[src/rtl/nr_pkg.sv]
// Shared encodings for the horizontal noise-reduction stream core.
package nr_pkg;

  typedef enum logic [1:0] {
    MODE_BYPASS = 2'd0,
    MODE_TEST   = 2'd1,
    MODE_FILT   = 2'd2
  } mode_e;

  typedef enum logic [1:0] {
    EMPTY = 2'd0,
    HOLD  = 2'd1,
    FLUSH = 2'd2
  } state_e;

  // [1 2 1] sum plus rounding needs two guard bits above the pixel width.
  function automatic int tap_w(input int pw);
    return pw + 2;
  endfunction

endpackage

[src/rtl/nr_tap3.sv]
// Rounded [1 2 1]/4 tap on three same-colour pixels.
module nr_tap3
  import nr_pkg::*;
#(
  parameter int PW = 10
) (
  input  logic [PW-1:0] l,
  input  logic [PW-1:0] c,
  input  logic [PW-1:0] r,
  output logic [PW-1:0] y
);

  localparam int SW = tap_w(PW);

  // Max sum is 4*(2^PW-1)+2, so the shifted result always fits in PW bits.
  function automatic logic [PW-1:0] round_121(input logic [PW-1:0] a,
                                              input logic [PW-1:0] b,
                                              input logic [PW-1:0] d);
    logic [SW-1:0] s;
    s = SW'(a) + (SW'(b) << 1) + SW'(d) + SW'(2);
    return s[SW-1:2];
  endfunction

  assign y = round_121(l, c, r);

endmodule

[src/rtl/nr_hfilter_stream.sv]
// RAW Bayer stream core: bypass, constant test pattern or horizontal
// same-colour [1 2 1]/4 filter, with one beat held back to see right neighbours.
module nr_hfilter_stream
  import nr_pkg::*;
#(
  parameter int                  PW         = 10,
  parameter int                  PPC        = 4,
  parameter logic [PPC*PW-1:0]   TP_PATTERN = 40'h4018060300
) (
  input  logic                clk,
  input  logic                rstn,
  input  logic [1:0]          mode,
  input  logic [PPC*PW-1:0]   in_data,
  input  logic                in_valid,
  input  logic                in_user,
  input  logic                in_last,
  output logic                in_ready,
  output logic [PPC*PW-1:0]   out_data,
  output logic                out_valid,
  output logic                out_user,
  output logic                out_last,
  input  logic                out_ready
);

  localparam int BW = PPC * PW;

  state_e            state_q, state_nxt;
  logic [1:0]        mode_q;
  logic [1:0]        beat_mode;
  logic              slot_free;
  logic              load_cur;
  logic              emit;
  logic              emit_last;
  logic              is_flush;

  logic [BW-1:0]     cur_data_p0;
  logic              cur_user_p0;
  logic [1:0]        cur_mode_p0;
  logic              cur_first_p0;
  logic [2*PW-1:0]   prev_tail_p0;

  logic [BW-1:0]     filt_data;
  logic [BW-1:0]     emit_data;

  assign slot_free = !out_valid || out_ready;
  assign is_flush  = (state_q == FLUSH);
  // An SOF beat takes the mode presented with it; other beats inherit the frame mode.
  assign beat_mode = in_user ? mode : mode_q;

  always_comb begin
    state_nxt = state_q;
    in_ready  = 1'b0;
    load_cur  = 1'b0;
    emit      = 1'b0;
    emit_last = 1'b0;
    case (state_q)
      EMPTY: begin
        in_ready = 1'b1;
        if (in_valid) begin
          load_cur  = 1'b1;
          state_nxt = in_last ? FLUSH : HOLD;
        end
      end
      HOLD: begin
        in_ready = slot_free;
        if (in_valid && slot_free) begin
          load_cur  = 1'b1;
          emit      = 1'b1;
          state_nxt = in_last ? FLUSH : HOLD;
        end
      end
      FLUSH: begin
        if (slot_free) begin
          emit      = 1'b1;
          emit_last = 1'b1;
          state_nxt = EMPTY;
        end
      end
      default: state_nxt = EMPTY;
    endcase
  end

  always_ff @(posedge clk or negedge rstn) begin
    if (!rstn) state_q <= EMPTY;
    else       state_q <= state_nxt;
  end

  // Filter taps: left edge from prev_tail or replicated, right edge from the
  // incoming beat or replicated when the held beat closes the line.
  for (genvar i = 0; i < PPC; i++) begin : g_tap
    logic [PW-1:0] l_px, c_px, r_px;
    assign c_px = cur_data_p0[i*PW +: PW];
    if (i >= 2) begin : g_l_in
      assign l_px = cur_data_p0[(i-2)*PW +: PW];
    end else begin : g_l_edge
      assign l_px = cur_first_p0 ? c_px : prev_tail_p0[i*PW +: PW];
    end
    if (i <= PPC - 3) begin : g_r_in
      assign r_px = cur_data_p0[(i+2)*PW +: PW];
    end else begin : g_r_edge
      assign r_px = is_flush ? c_px : in_data[(i-PPC+2)*PW +: PW];
    end
    nr_tap3 #(.PW(PW)) u_tap (
      .l (l_px),
      .c (c_px),
      .r (r_px),
      .y (filt_data[i*PW +: PW])
    );
  end

  always_comb begin
    case (cur_mode_p0)
      MODE_TEST: emit_data = TP_PATTERN;
      MODE_FILT: emit_data = filt_data;
      default:   emit_data = cur_data_p0;
    endcase
  end

  // ---- stage p0: held beat and left-neighbour history ----
  always_ff @(posedge clk or negedge rstn) begin
    if (!rstn) begin
      mode_q       <= '0;
      cur_data_p0  <= '0;
      cur_user_p0  <= 1'b0;
      cur_mode_p0  <= '0;
      cur_first_p0 <= 1'b0;
      prev_tail_p0 <= '0;
    end else begin
      if (load_cur) begin
        cur_data_p0  <= in_data;
        cur_user_p0  <= in_user;
        cur_mode_p0  <= beat_mode;
        cur_first_p0 <= (state_q == EMPTY);
        if (in_user) mode_q <= mode;
      end
      if (emit && !emit_last) prev_tail_p0 <= cur_data_p0[BW-1 -: 2*PW];
    end
  end

  // ---- stage p1: output register ----
  always_ff @(posedge clk or negedge rstn) begin
    if (!rstn) begin
      out_data  <= '0;
      out_valid <= 1'b0;
      out_user  <= 1'b0;
      out_last  <= 1'b0;
    end else if (emit) begin
      out_data  <= emit_data;
      out_valid <= 1'b1;
      out_user  <= cur_user_p0;
      out_last  <= emit_last;
    end else if (slot_free) begin
      out_valid <= 1'b0;
      out_user  <= 1'b0;
      out_last  <= 1'b0;
    end
  end

endmodule

[config.mk]
export PLATFORM = ihp-sg13g2
export DESIGN_NAME = nr_hfilter_stream
export DESIGN_NICKNAME = d
export VERILOG_FILES = /design/src/rtl/nr_pkg.sv /design/src/rtl/nr_tap3.sv /design/src/rtl/nr_hfilter_stream.sv
export SDC_FILE = /design/constraint.sdc
export NUM_CORES = 1
export LEC_CHECK = 0
export BUFFER_PORTS_ARGS = -buffer_cell sg13g2_buf_1
export CAP_MARGIN = 10
export CELL_PAD_IN_SITES_DETAIL_PLACEMENT = 1
export CELL_PAD_IN_SITES_GLOBAL_PLACEMENT = 1
export CORE_MARGIN = 18
export CORE_UTILIZATION = 35
export CTS_CLUSTER_SIZE = 7
export DETAILED_ROUTE_END_ITERATION = 8
export GPL_TIMING_DRIVEN = 0
export PLACE_DENSITY_LB_ADDON = 0.1
export SLEW_MARGIN = 20
export SYNTH_ARGS = -nofsm -noshare
export SYNTH_HDL_FRONTEND = slang
export SYNTH_SLANG_ARGS = --single-unit
[constraint.sdc]
create_clock -name clk -period 4.9 [get_ports clk]
set_input_delay 0.49 -clock clk [delete_from_list [all_inputs] [get_ports clk]]
set_output_delay 0.49 -clock clk [all_outputs]
set_load 0.1 [all_outputs]
[ihp-sg13g2_excerpts/config.mk]
# Some lines of ihp-sg13g2/config.mk
# The design's config.mk overrides what is set with ?=.
export DONT_USE_CELLS += \
sg13g2_lgcp_1 \
sg13g2_sighold \
sg13g2_slgcp_1 \
sg13g2_dfrbp_2
export MIN_ROUTING_LAYER    ?= Metal2
export MAX_ROUTING_LAYER    ?= Metal5
[ihp-sg13g2_excerpts/tech.lef]
# Some lines of ihp-sg13g2/lef/sg13g2_tech.lef
LAYER Metal2
  TYPE ROUTING ;
  DIRECTION VERTICAL ;
  PITCH 0.48 ;
  WIDTH 0.20 ;
END Metal2
LAYER Metal3
  TYPE ROUTING ;
  DIRECTION HORIZONTAL ;
  PITCH 0.42 ;
  WIDTH 0.20 ;
END Metal3
LAYER Metal4
  TYPE ROUTING ;
  DIRECTION VERTICAL ;
  PITCH 0.48 ;
  WIDTH 0.20 ;
END Metal4
LAYER Metal5
  TYPE ROUTING ;
  DIRECTION HORIZONTAL ;
  PITCH 0.42 ;
  WIDTH 0.20 ;
END Metal5
# Some lines of ihp-sg13g2/lef/sg13g2_stdcell.lef
SITE CoreSite
  CLASS CORE ;
  SIZE 0.48 BY 3.78 ;
END CoreSite
[ihp-sg13g2_excerpts/setRC.tcl]
# Some lines of ihp-sg13g2/setRC.tcl
# Resistance in kohm and capacitance in pF, per um of wire. Final timing uses extracted values instead.
set_layer_rc -layer Metal2 -resistance 2.53519E-03 -capacitance 1.69121E-04
set_layer_rc -layer Metal3 -resistance 1.54329E-03 -capacitance 1.82832E-04
set_layer_rc -layer Metal4 -resistance 6.31424E-04 -capacitance 1.66454E-04
set_layer_rc -layer Metal5 -resistance 6.84051E-04 -capacitance 8.57431E-05
set_wire_rc -signal -resistance 2.07259E-03 -capacitance 1.73072E-04
set_wire_rc -clock -resistance 2.48603E-03 -capacitance 1.44812E-04
[ihp-sg13g2_excerpts/cells.lib]
/* Parts of the Liberty data used for synthesis and timing (excerpt, values as in the source). It
   holds, for a selection of cell families, the type with the most total area after synthesis of run
   1. It also covers part of the worst setup path after synthesis of run 1. Some of that path's arcs
   have their delay table, with only the index points near the path's slews and loads. Of an arc's
   conditions, only those that set its delay on the path are kept. Further tables are examples, with
   their first few index points only. Other cells, attributes and tables are omitted. */
/* ihp-sg13g2/lib/sg13g2_stdcell_typ_1p20V_25C.lib */
library (sg13g2_stdcell_typ_1p20V_25C) {
  delay_model : table_lookup;
  capacitive_load_unit (1,pf);
  leakage_power_unit : "1pW";
  time_unit : "1ns";
  voltage_unit : "1V";
  nom_temperature : 25;
  nom_voltage : 1.2;
  operating_conditions (sg13g2_stdcell_typ_1p20V_25C) {
    process : 1;
    temperature : 25;
    voltage : 1.2;
  }
  power_lut_template (POWER_7x7ds1) {
    variable_1 : input_transition_time;
    variable_2 : total_output_net_capacitance;
  }
  lu_table_template (TIMING_DELAY_7x7ds1) {
    variable_1 : input_net_transition;
    variable_2 : total_output_net_capacitance;
  }
  power_lut_template (passive_POWER_7x1ds1) {
    variable_1 : input_transition_time;
  }
  cell (sg13g2_a22oi_1) {
    area : 10.8486;
    pin (Y) {
      direction : "output";
      function : "!((A1*A2)+(B1*B2))";
      timing () {
        related_pin : "B1";
        timing_sense : negative_unate;
        timing_type : combinational;
        when : "(A1 * !A2)";
        cell_fall (TIMING_DELAY_7x7ds1) {
          index_1 ("0.0186, 0.0966, 0.174");
          index_2 ("0.001, 0.0234");
          values ( \
            "0.0392895, 0.132523", \
            "0.0650739, 0.169775", \
            "0.0807496, 0.201356" \
          );
        }
      }
    }
    pin (A1) {
      direction : "input";
      capacitance : 0.00310361;
      rise_capacitance : 0.00308057;
      fall_capacitance : 0.00312665;
    }
    pin (A2) {
      direction : "input";
      capacitance : 0.00309569;
      rise_capacitance : 0.00314706;
      fall_capacitance : 0.00304433;
    }
    pin (B1) {
      direction : "input";
      capacitance : 0.00303787;
      rise_capacitance : 0.00317505;
      fall_capacitance : 0.0029007;
    }
    pin (B2) {
      direction : "input";
      capacitance : 0.00301539;
      rise_capacitance : 0.00307879;
      fall_capacitance : 0.002952;
    }
  }
  cell (sg13g2_buf_4) {
    area : 14.5152;
    pin (X) {
      direction : "output";
      function : "A";
      timing () {
        related_pin : "A";
        timing_sense : positive_unate;
        timing_type : combinational;
        cell_rise (TIMING_DELAY_7x7ds1) {
          index_1 ("0.0186, 0.0966");
          index_2 ("0.001, 0.0936");
          values ( \
            "0.0708627, 0.146472", \
            "0.112562, 0.189354" \
          );
        }
      }
    }
    pin (A) {
      direction : "input";
      capacitance : 0.00370215;
      rise_capacitance : 0.0038592;
      fall_capacitance : 0.00354511;
    }
  }
  cell (sg13g2_dfrbpq_1) {
    area : 48.9888;
    cell_leakage_power : 510.516;
    pin (Q) {
      direction : "output";
      function : "IQ";
      timing () {
        related_pin : "CLK";
        timing_sense : non_unate;
        timing_type : rising_edge;
        cell_rise (TIMING_DELAY_7x7ds1) {
          index_1 ("0.0186, 0.0966, 0.174");
          index_2 ("0.001, 0.0234");
          values ( \
            "0.156312, 0.221556", \
            "0.193883, 0.259702", \
            "0.219552, 0.28525" \
          );
        }
      }
    }
    pin (CLK) {
      direction : "input";
      capacitance : 0.00276968;
      rise_capacitance : 0.00296935;
      fall_capacitance : 0.00253673;
      internal_power () {
        rise_power (passive_POWER_7x1ds1) {
          index_1 ("0.0186, 0.0966");
          values ( \
            "0.0110468, 0.0106605" \
          );
        }
      }
    }
    pin (D) {
      direction : "input";
      capacitance : 0.00141962;
      rise_capacitance : 0.00140953;
      fall_capacitance : 0.00142972;
    }
    pin (RESET_B) {
      direction : "input";
      capacitance : 0.00508666;
      rise_capacitance : 0.00509659;
      fall_capacitance : 0.00507838;
    }
    ff (IQ,IQN) {
      clear : "RESET_B'";
      clocked_on : "CLK";
      next_state : "D";
    }
  }
  cell (sg13g2_mux2_1) {
    area : 18.144;
    cell_leakage_power : 246.339;
    pin (X) {
      direction : "output";
      function : "(!S*A0)+(S*A1)";
      timing () {
        related_pin : "S";
        timing_sense : negative_unate;
        timing_type : combinational;
        when : "(A0 * !A1)";
        cell_fall (TIMING_DELAY_7x7ds1) {
          index_1 ("0.0186, 0.0966, 0.174");
          index_2 ("0.001, 0.0234");
          values ( \
            "0.138607, 0.204684", \
            "0.171992, 0.237997", \
            "0.193266, 0.259153" \
          );
        }
      }
      internal_power () {
        related_pin : "S";
        rise_power (POWER_7x7ds1) {
          index_1 ("0.0186, 0.0966, 0.174");
          index_2 ("0.001, 0.0234, 0.039");
          values ( \
            "0.00907677, 0.00945737, 0.00948487", \
            "0.00898543, 0.00934673, 0.00940513", \
            "0.00895423, 0.00924473, 0.00930633" \
          );
        }
      }
    }
    pin (A0) {
      direction : "input";
      capacitance : 0.00278055;
      rise_capacitance : 0.00282301;
      fall_capacitance : 0.00273808;
    }
    pin (A1) {
      direction : "input";
      capacitance : 0.00288461;
      rise_capacitance : 0.0029269;
      fall_capacitance : 0.00284232;
    }
    pin (S) {
      direction : "input";
      capacitance : 0.00505031;
      rise_capacitance : 0.00509659;
      fall_capacitance : 0.00500403;
    }
  }
  cell (sg13g2_nand3_1) {
    area : 9.072;
    pin (Y) {
      direction : "output";
      function : "!(A*B*C)";
      timing () {
        related_pin : "B";
        timing_sense : negative_unate;
        timing_type : combinational;
        cell_fall (TIMING_DELAY_7x7ds1) {
          index_1 ("0.0966, 0.174");
          index_2 ("0.001, 0.0234");
          values ( \
            "0.0793009, 0.223065", \
            "0.0964369, 0.254611" \
          );
        }
      }
    }
    pin (A) {
      direction : "input";
      capacitance : 0.00287977;
      rise_capacitance : 0.00291574;
      fall_capacitance : 0.0028438;
    }
    pin (B) {
      direction : "input";
      capacitance : 0.00300949;
      rise_capacitance : 0.00311491;
      fall_capacitance : 0.00290407;
    }
    pin (C) {
      direction : "input";
      capacitance : 0.00297917;
      rise_capacitance : 0.00310025;
      fall_capacitance : 0.00285809;
    }
  }
  cell (sg13g2_o21ai_1) {
    area : 9.072;
    cell_leakage_power : 126.64;
    pin (Y) {
      direction : "output";
      function : "!((A1+A2)*B1)";
    }
    pin (A1) {
      direction : "input";
      capacitance : 0.00337155;
      rise_capacitance : 0.00346418;
      fall_capacitance : 0.00327892;
    }
    pin (A2) {
      direction : "input";
      capacitance : 0.0033406;
      rise_capacitance : 0.00352754;
      fall_capacitance : 0.00315366;
    }
    pin (B1) {
      direction : "input";
      capacitance : 0.00320963;
      rise_capacitance : 0.00329962;
      fall_capacitance : 0.00311964;
    }
  }
  cell (sg13g2_xnor2_1) {
    area : 14.5152;
    cell_leakage_power : 194.767;
    pin (Y) {
      direction : "output";
      function : "!(A^B)";
    }
    pin (A) {
      direction : "input";
      capacitance : 0.00562179;
      rise_capacitance : 0.00565498;
      fall_capacitance : 0.0055886;
    }
    pin (B) {
      direction : "input";
      capacitance : 0.00508831;
      rise_capacitance : 0.00510961;
      fall_capacitance : 0.00506701;
    }
  }
}
== Yosys cells after proc, flatten, opt, wreduce, memory -nomap -nowiden ==
Index checks and enable logic that the tools add are counted.

* Logic and storage cells: 60
* Input port bits: 48
* Output and inout port bits: 44
* Register bits: 109

* Eq/ne operators: 7
* Reductions and logical operators: 9
* Add/subtract/negate cells: 12
* Mux-type cells: 22

{| class="wikitable"
|+ Operators with widths
! cell !! number
|-
| $pmux W40 S2 || 1
|-
| $add A10 B11 Y12 || 4
|-
| $add A12 B10 Y12 || 4
|-
| $add A12 B2 Y12 const B || 4
|-
| $mux W10 || 4
|-
| $mux W2 || 5
|-
| $mux W1 || 8
|-
| $ne A2 B2 Y1 const B || 3
|-
| $pmux W1 S2 || 3
|-
| $pmux W2 S3 || 1
|-
| $eq A2 B1 Y1 const B || 2
|-
| $eq A2 B2 Y1 const B || 2
|-
| $reduce_and A3 Y1 || 1
|-
| $logic_and A1 B1 Y1 || 2
|-
| $logic_not A1 Y1 || 2
|-
| $logic_not A2 Y1 || 1
|-
| $reduce_and A2 Y1 || 1
|-
| $reduce_bool A2 Y1 || 1
|-
| $logic_or A1 B1 Y1 || 1
|}

== Longest topological paths before layout ==
Gate-level depths: netlist of run 1.

* Depth in word-level cells: 6
* Depth in mapped cells: 18

== Cells and area by module ==
From an unflattened synthesis of run 1, not the netlist that was laid out.

* Cells, all modules: 1247
* Area total of the unflattened synthesis: 18957.6 um^2

{| class="wikitable"
|+ By module, submodules not included
! module !! seq. area each (um^2) !! instances !! area each (um^2) !! cells each
|-
| nr_hfilter_stream || 5339.8 || 1 || 10518.0 || 431
|-
| nr_tap3 || 0.0 || 4 || 2109.9 || 204
|}

== Least setup slack after synthesis of run 1 ==
Ideal clock, no wire load.

* Path type: reg2reg
* From: register state_q[0]
* To: register out_data[27]
* Slack: 2617 ps
* Stages on the path, launching flop included: 18
* Arrival: 2157 ps
* Period minus slack after synthesis: 2283 ps
* Setup time: 126 ps
* Cells stage by stage: dfrbpq_1 > buf_4 > nand2b_1 > buf_4 > mux2_1 > xnor2_1 > o21ai_1 > a22oi_1 > o21ai_1 > buf_2 > o21ai_1 > nand3_1 > buf_2 > a21o_1 > a221oi_1 > xnor2_1 > a22oi_1 > mux2_1

* Cells in the longest elaborated chain, start to end: 5
* Elaborated cells between the ends (all ways): 7

{| class="wikitable"
|+ Ends and longest elaborated chain
! what !! RTL line !! RTL
|-
| from (decl) || nr_hfilter_stream.sv:27 || <nowiki>state_e state_q, state_nxt;</nowiki>
|-
| from (signal assigned) || nr_hfilter_stream.sv:85 || <nowiki>else state_q <= state_nxt;</nowiki>
|-
| $eq A2 B2 Y1 || nr_hfilter_stream.sv:46, nr_hfilter_stream.sv:56 ||
|-
| $mux W10 || nr_hfilter_stream.sv:101 || <nowiki>assign r_px = is_flush ? c_px : in_data[(i-PPC+2)*PW +: PW];</nowiki>
|-
| $add A12 B10 Y12 || nr_tap3.sv:20 || <nowiki>s = SW'(a) + (SW'(b) << 1) + SW'(d) + SW'(2);</nowiki>
|-
| $add A12 B2 Y12 || nr_tap3.sv:20 ||
|-
| $pmux W40 S2 || nr_hfilter_stream.sv:112 || <nowiki>case (cur_mode_p0)</nowiki>
|-
| to (signal assigned) || nr_hfilter_stream.sv:148 || <nowiki>out_data <= emit_data;</nowiki>
|-
| to (decl) || nr_hfilter_stream.sv:18 || <nowiki>output logic [PPC*PW-1:0] out_data,</nowiki>
|}

Parallel ways exist; a longest one is shown, timed or not.
A chain may end at the register's enable or synchronous reset.

== Final worst setup path of run 1 ==
Ends and elaborated chain as after synthesis.

== Cells and area after synthesis of run 1, for the excerpt's cell types ==
{| class="wikitable"
|+ Cells by type
! cell type !! number !! total area (um^2)
|-
| dfrbpq_1 || 109 || 5339.8
|-
| mux2_1 || 93 || 1687.4
|-
| xnor2_1 || 96 || 1393.5
|-
| o21ai_1 || 116 || 1052.4
|-
| a22oi_1 || 53 || 575.0
|-
| nand3_1 || 25 || 226.8
|-
| buf_4 || 6 || 87.1
|-
| other types (28) || 665 || 5998.4
|-
| total || 1163 || 16360.3
|}

== Worst setup path after synthesis of run 1, arc by arc ==
Ideal clock, no wire load.

* Path type: reg2reg
* Launch clock arrival: 0.0000 ns

{| class="wikitable"
|+ Arcs
! cell type !! pins !! transitions !! input transition (ns) !! output load (pF) !! arc delay (ns) !! arrival at the output (ns)
|-
| dfrbpq_1 || CLK to Q || rise to rise || 0.0000 || 0.0039 || 0.1557 || 0.1557
|-
| buf_4 || A to X || rise to rise || 0.0281 || 0.0234 || 0.0943 || 0.2500
|-
| nand2b_1 || A_N to Y || rise to rise || 0.0408 || 0.0039 || 0.0699 || 0.3199
|-
| buf_4 || A to X || rise to rise || 0.0348 || 0.0470 || 0.1172 || 0.4371
|-
| mux2_1 || S to X || rise to fall || 0.0632 || 0.0084 || 0.1795 || 0.6166
|-
| xnor2_1 || A to Y || fall to rise || 0.0510 || 0.0182 || 0.1684 || 0.7850
|-
| o21ai_1 || A1 to Y || rise to fall || 0.1811 || 0.0059 || 0.1166 || 0.9016
|-
| a22oi_1 || A2 to Y || fall to rise || 0.0721 || 0.0035 || 0.0970 || 0.9986
|-
| o21ai_1 || A2 to Y || rise to fall || 0.0795 || 0.0026 || 0.0648 || 1.0634
|-
| buf_2 || A to X || fall to fall || 0.0401 || 0.0192 || 0.0957 || 1.1591
|-
| o21ai_1 || A1 to Y || fall to rise || 0.0427 || 0.0095 || 0.1357 || 1.2948
|-
| nand3_1 || B to Y || rise to fall || 0.1349 || 0.0026 || 0.0984 || 1.3932
|-
| buf_2 || A to X || fall to fall || 0.0607 || 0.0163 || 0.1014 || 1.4946
|-
| a21o_1 || A1 to X || fall to fall || 0.0390 || 0.0087 || 0.1218 || 1.6164
|-
| a221oi_1 || B2 to Y || fall to rise || 0.0447 || 0.0120 || 0.2156 || 1.8320
|-
| xnor2_1 || A to Y || rise to rise || 0.2180 || 0.0032 || 0.1406 || 1.9727
|-
| a22oi_1 || B1 to Y || rise to fall || 0.0778 || 0.0028 || 0.0673 || 2.0399
|-
| mux2_1 || A1 to X || fall to fall || 0.0647 || 0.0014 || 0.1172 || 2.1571
|}

* Arrival: 2.1571 ns
* Data required time: 4.7740 ns
* Slack: 2.6169 ns

==> results of run 1 <==
## layout by cell type (no fill, tap or decap), types with 18 or more instances in the layout
| master | n |
|---|---|
| buf_1 | 271 |
| o21ai_1 | 116 |
| dfrbpq_1 | 109 |
| nand2_1 | 106 |
| xnor2_1 | 96 |
| mux2_1 | 93 |
| nor2_1 | 86 |
| a21oi_1 | 74 |
| a22oi_1 | 53 |
| inv_1 | 45 |
| a21o_1 | 34 |
| and2_1 | 31 |
| or2_1 | 30 |
| a221oi_1 | 26 |
| nand2b_1 | 25 |
| nand3_1 | 25 |
| nor3_1 | 20 |
| nor2b_1 | 19 |
| xor2_1 | 19 |
| buf_16 | 18 |
## state kept, by name, summed over array words and instances, names as in the netlist
signal        flops
out_last          1
cur_mode_p0       2
out_user          1
cur_first_p0      1
out_valid         1
state_q           2
cur_data_p0      40
cur_user_p0       1
prev_tail_p0     20
out_data         40
## metal layers
metal,vias to the layer above,track usage
Metal1,4499,-
Metal2,4350,0.241
Metal3,135,0.172
Metal4,2,0.000203
Metal5,-,0
## final timing paths
check / start / to
min reg2reg: out_data[35] / out_data[35]
max in group asynchronous: rstn / cur_data_p0[2]
max: state_q[0] / out_data[27]
min in group asynchronous: rstn / out_data[28]
min: out_data[35] / out_data[35]
max reg2reg: state_q[0] / out_data[27]
## cells by family (layout without fill, tap and decap cells)
group	count (synthesis)	after routing	share of synthesized area
compound gates	305	305	0.192
xor+xnor	115	115	0.102
buf+inv	154	357	0.0736
flops	109	109	0.326
mux	94	94	0.104
simple gates	386	386	0.202
## power groups by stage
stage | sequential [uW] | combinational, uW | clock, uW
after CTS | 1720 | 3220 | 806
after floorplan | 2220 | 1940 | 0
after detailed placement | 1730 | 3200 | 0
final | 1720 | 3230 | 789
after global placement | 1740 | 3080 | 0
after global routing | 1740 | 3510 | 839
## metrics by stage
stage	instance area, sq um	instances
2_1_floorplan	16400	1163
3_3_place_gp	17000	1254
3_5_place_dp	17700	1346
4_1_cts	18500	1366
5_1_grt	18500	1366
6_report	18500	1366
## layout make-up
class                      count  area share
multi-input combinational    900       0.532
inverter                      42      0.0124
clock buffer                  17      0.0406
sequential                   109       0.289
clock inverter                 3    0.000885
buffer                       112      0.0529
timing repair buffer         183      0.0720
## worst max-delay path, stage by stage (launching register included)
cell and delay, ns:
dfrbpq_1 0.17, buf_4 0.10, nand2b_1 0.08, buf_4 0.11
buf_1 0.31, buf_8 0.18, buf_1 0.26, buf_2 0.22
buf_1 0.40, a21oi_1 0.31, a22oi_1 0.13, o21ai_1 0.09
buf_2 0.12, o21ai_1 0.17, nand3_1 0.12, buf_2 0.12
a21o_1 0.14, a221oi_1 0.29, xnor2_1 0.16, a22oi_1 0.09
mux2_1 0.14
==> impl_metrics.csv, run 1 <==
group,metric,value,unit
status,status,"finished with violations",
status,violations,"max-fanout violations",
synthesis,synth_ff_type,"dfrbpq_1",
global_route,grt_pass1_wl,72.5,mm
synthesis,yosys-top-cells-count,"o21ai_1 (116), dfrbpq_1 (109), nand2_1 (106)",
setup_path,crit_fanout,8,
routing,drc,0,
routing,wl,49.3,mm
timing,hold_ws,0.284,ns
placement,port_buffers,91,
clock_tree,clockBufferDepth,2,
timing,slew_headroom,0.818,
timing,timing.final.ws_setup,1.07,ns
floorplanning,die_h,252,um
floorplanning,nWellTaps,0,
setup_path,cp.arrival,4.03,ns
global_route,grt_overflow,0,
timing,setup_viol,0,
global_route,first_global_vias,9479,
synthesis,seq_area_frac_synth,0.326,
routing,dr.pass1.iters,4,
timing,finalSetupTns,0,ns
timing,period_share,0.783,
synthesis,synth.most_common_cell,"o21ai_1",
hold_path,worstHoldPathCells,2,
synthesis,syn_area,16400,sq um
timing,fin_worst_skew,0.0117,ns
clock_tree,clock_latency,0.31,ns
routing,metal4WireLength,1.09,mm
clock_tree,clock-sinks,109,
power,switching_share,0.436,
global_route,antenna_found_initial,0,
timing,tightest_slew,0.457,ns
power,power.density,311,nW/um^2
timing,rsz0062_at_grt,"no",
setup_path,end_kind,"register",
clock_tree,ctsHoldBuffers,0,
run,maxCapViolations,0,
global_route,grt_max_degree,17,
finish,syn2layout_area_growth,12.8,%
setup_path,reg2reg_slack,1.07,ns
synthesis,syn-num-nets,1211,
setup_path,reg2regPathDepth,20,
floorplanning,core_area,45600,sq um
power,p_clk_frac,0.138,
floorplanning,dieArea,63600,sq um
clock_tree,cts_resized,0,
hold_path,hp-class,"reg -> reg",
synthesis,avgSynthCellArea,14.1,sq um
finish,nNetsFinal,1413,
synthesis,ys_seq_elements,109,
floorplanning,io-pin-count,92,
clock_tree,cts_tree,"built",
global_route,gr-usage-all-layers,0.102,
routing,top_layer_used,"Metal5",
routing,drtAntennaViolNets,0,
synthesis,ys_top_cells_by_area,"dfrbpq_1 (33%), mux2_1 (10%), xnor2_1 (8.5%)",
clock_tree,postCtsSetupBuffers,0,
power,finalPower,5740,uW
timing,period_needed,3.83,ns
finish,multi_input_area,9820,sq um
clock_tree,clockRootBuffer,"buf_8",
floorplanning,rows,56,
clock_tree,clk_pin_slew,0.03,ns
routing,vias,8986,
finish,fill_cells,3336,
timing,slew_viol_final,0,
clock_tree,numCtsBuffers,17,
routing,wl_metal3,23.2,mm
placement,place_ws,1.04,ns
power,pwr-share-comb,0.563,
routing,viasPerCell,6.58,
timing,fanout_violations,1,
setup_path,worstSetupPathType,"reg -> reg",
power,seq_power_share,0.300,
setup_path,crit_path_start_kind,"register",
synthesis,netlist_instances,1163,
synthesis,synth.distinct_cells,35,
power,p_int,3230,uW
setup_path,worstPathRequired,5.09,ns
routing,wl_per_cell,36.1,um
clock_tree,htreeDepth,4,
power,p_leak,1.66,uW
placement,hpwl,39.4,mm
synthesis,yosysWarningCount,1,
finish,final_core_util,0.405,
floorplanning,start_util,0.359,
placement,place_congestion,0.478,
synthesis,yosysTopAreaCellShare,0.326,
synthesis,synth_top_area_cell,"dfrbpq_1",
floorplanning,fp.dieW,252,um
finish,diodes,0,
routing,wl_metal2,24.9,mm
timing,fmax,261,MHz
power,p_switching,2500,uW
routing,drt_iter0_markers,574,
finish,ff_latch_area,5340,sq um
finish,drive_above_1_share,0.0359,
power,ir_worst_vdd,5.36,mV
timing,final_hold_viol_count,0,
Power figures use the tool's default switching activity.
==> inputs of run 2 (changes only) <==
- ABC_AREA: unset -> 1
- clock period: 4.9 -> 3.5 ns (I/O delays scaled with it)
==> impl_metrics.csv, run 2 <==
group,metric,value,unit
status,status,"finished with violations",
status,violations,"max-fanout violations",
routing,drc,0,
synthesis,syn-num-nets,1049,
clock_tree,cts_resized,0,
setup_path,worstSetupPathType,"reg -> reg",
finish,diodes,0,
synthesis,netlist_instances,1001,
synthesis,synthMuxAreaShare,0.00137,
routing,wl_metal2,19.1,mm
timing,fin_worst_skew,0.00373,ns
synthesis,synth_top_area_cell,"dfrbpq_1",
synthesis,seq_area_frac_synth,0.403,
floorplanning,io-pin-count,92,
clock_tree,clk_pin_slew,0.03,ns
power,p_leak,1.36,uW
synthesis,synth_ff_type,"dfrbpq_1",
finish,final_common_cell,"nand2_1",
synthesis,avgSynthCellArea,13.2,sq um
power,power.density,570,nW/um^2
run,maxCapViolations,0,
clock_tree,clock_latency,0.30,ns
timing,period_share,0.770,
synthesis,synth_compound_area_frac,0.181,
setup_path,crit_path_start_kind,"register",
synthesis,ys_seq_elements,109,
timing,setup_viol,0,
timing,tightest_slew,0.432,ns
timing,fmax,371,MHz
placement,hpwl,30.0,mm
floorplanning,nWellTaps,0,
synthesis,synth_comb_area_leader,"simple AND/OR/NAND/NOR gates",
routing,top_layer_used,"Metal5",
clock_tree,htreeDepth,4,
clock_tree,cts_tree,"built",
clock_tree,clockRootBuffer,"buf_8",
finish,reg_top3,"cur_data_p0 (40), out_data (40), prev_tail_p0 (20)",
synthesis,yosysWarningCount,1,
placement,place_congestion,0.477,
finish,final_cell_area,15000,sq um
power,ir_worst_vdd,10.5,mV
finish,syn2layout_area_growth,13.7,%
placement,port_buffers,91,
synthesis,synth-xor-area-share,0.0910,
placement,dp.cells,1145,
finish,nNetsFinal,1212,
global_route,grt_pass1_wl,54.3,mm
timing,fanout_violations,1,
synthesis,yosysTopAreaCellShare,0.403,
routing,drtAntennaViolNets,0,
routing,vias,7033,
finish,layout_common_cells,"nand2_1 (179), buf_1 (178), a21oi_1 (122)",
routing,dr.pass1.iters,6,
clock_tree,postCtsSetupBuffers,0,
clock_tree,clockBufferDepth,2,
synthesis,synth.most_common_cell,"nand2_1",
synthesis,ys_top_cells_by_area,"dfrbpq_1 (40%), nand2_1 (9.8%), a21oi_1 (8.4%)",
setup_path,worstPathRequired,3.68,ns
floorplanning,rows,51,
finish,fill_cells,2767,
synthesis,yosys-top-cells-count,"nand2_1 (179), a21oi_1 (122), dfrbpq_1 (109)",
routing,wl,36.9,mm
global_route,antenna_found_initial,0,
hold_path,hp-class,"in -> reg",
setup_path,end_kind,"register",
floorplanning,dieArea,53100,sq um
clock_tree,numCtsBuffers,17,
floorplanning,core_area,37400,sq um
routing,wl_metal3,17.0,mm
routing,drt_iter0_markers,280,
floorplanning,start_util,0.354,
global_route,grt_max_degree,17,
clock_tree,ctsHoldBuffers,0,
timing,finalSetupTns,0,ns
finish,instances_no_fill,1165,
timing,rsz0062_at_grt,"no",
routing,wl_per_cell,31.6,um
synthesis,syn_area,13200,sq um
setup_path,crit_fanout,8,
placement,post_dp_cell_area,14300,sq um
global_route,first_global_vias,7374,
synthesis,synth.distinct_cells,27,
timing,slew_viol_final,0,
global_route,gr-usage-all-layers,0.0920,
clock_tree,clock-sinks,109,
timing,period_needed,2.70,ns
synthesis,synth_simple_gate_area_share,0.244,
routing,viasPerCell,6.04,
setup_path,cp.arrival,2.88,ns
floorplanning,die_h,230,um
finish,drive_above_1_share,0.0489,
global_route,grt_overflow,0,
floorplanning,fp.dieW,230,um
timing,final_hold_viol_count,0,
timing,slew_headroom,0.828,
routing,metal4WireLength,708,um
run 2: changes by cell type after synthesis, sizes merged, moves of 22 or more:
| cell | change |
|---|---|
| a21oi | +48 |
| nand2 | +91 |
| xor2 | +33 |
| xnor2 | -65 |
| a21o | -34 |
| a221oi | -26 |
| a22oi | -22 |
| inv | +59 |
| or2 | -22 |
| mux2 | -93 |
| buf | -63 |
| and2 | -28 |
run 2: final timing paths:
kind	to	slack [ns]	cells past startpoint	from
max	out_data[29]	0.80	18	state_q[0]
min	cur_data_p0[36]	0.22	3	in_data[36]
max reg2reg	out_data[29]	0.80	18	state_q[0]
min reg2reg	prev_tail_p0[5]	0.29	2	prev_tail_p0[5]
max in group asynchronous	prev_tail_p0[3]	2.12	6	rstn
min in group asynchronous	prev_tail_p0[17]	0.65	3	rstn
run 2: worst max-delay path: stages (launching register included):
cell      delay [ns]
dfrbpq_1        0.23
inv_4           0.07
nand2_2         0.12
buf_8           0.12
buf_1           0.22
buf_2           0.16
buf_1           0.19
buf_1           0.22
buf_1           0.24
nand2_1         0.09
o21ai_1         0.10
xnor2_1         0.16
nor2b_1         0.08
nor2b_1         0.06
nand2_1         0.10
nand3_1         0.09
nand2_1         0.09
o21ai_1         0.14
a21oi_1         0.09
run 2: metrics by stage:
stage	hold slack (ns)	power (uW)	util	setup slack, ns
finish	0.216	8570	0.402	0.804
global route	0.192	9190	0.402	0.502
CTS	0.194	8620	0.402	0.799
detailed placement	0.281	7520	0.382	0.809
global placement	0.278	7350	0.372	0.0816
floorplan	0.266	6390	-	1.59
run 2: layout make-up:
class	instances	area (sq um)	share of cell area
Multi-Input combinational cell	742	6850	0.455
Sequential cell	109	5340	0.355
Timing Repair Buffer	144	1050	0.0695
Clock buffer	17	749	0.0498
Inverter	101	570	0.0379
Buffer	49	479	0.0318
Clock inverter	3	16.3	0.00109
run 2: cell families after synthesis:
group                  count (synthesis)
multiplexers                           1
flip-flops                           109
XOR/XNOR                              83
AO/OA/AOI/OAI                        257
AND/OR/NAND/NOR                      401
buffers and inverters                150
run 2: layer usage:
metal,vias to the layer above,track usage
Metal2,3299,0.220
Metal1,3659,-
Metal4,2,0.000652
Metal5,-,0
Metal3,73,0.154
run 2: report_power, final:
| group | switching, uW | internal [uW] | total [uW] |
|---|---|---|---|
| registers | 224 | 2400 | 2620 |
| clock network | 385 | 688 | 1070 |
| logic | 3320 | 1560 | 4880 |
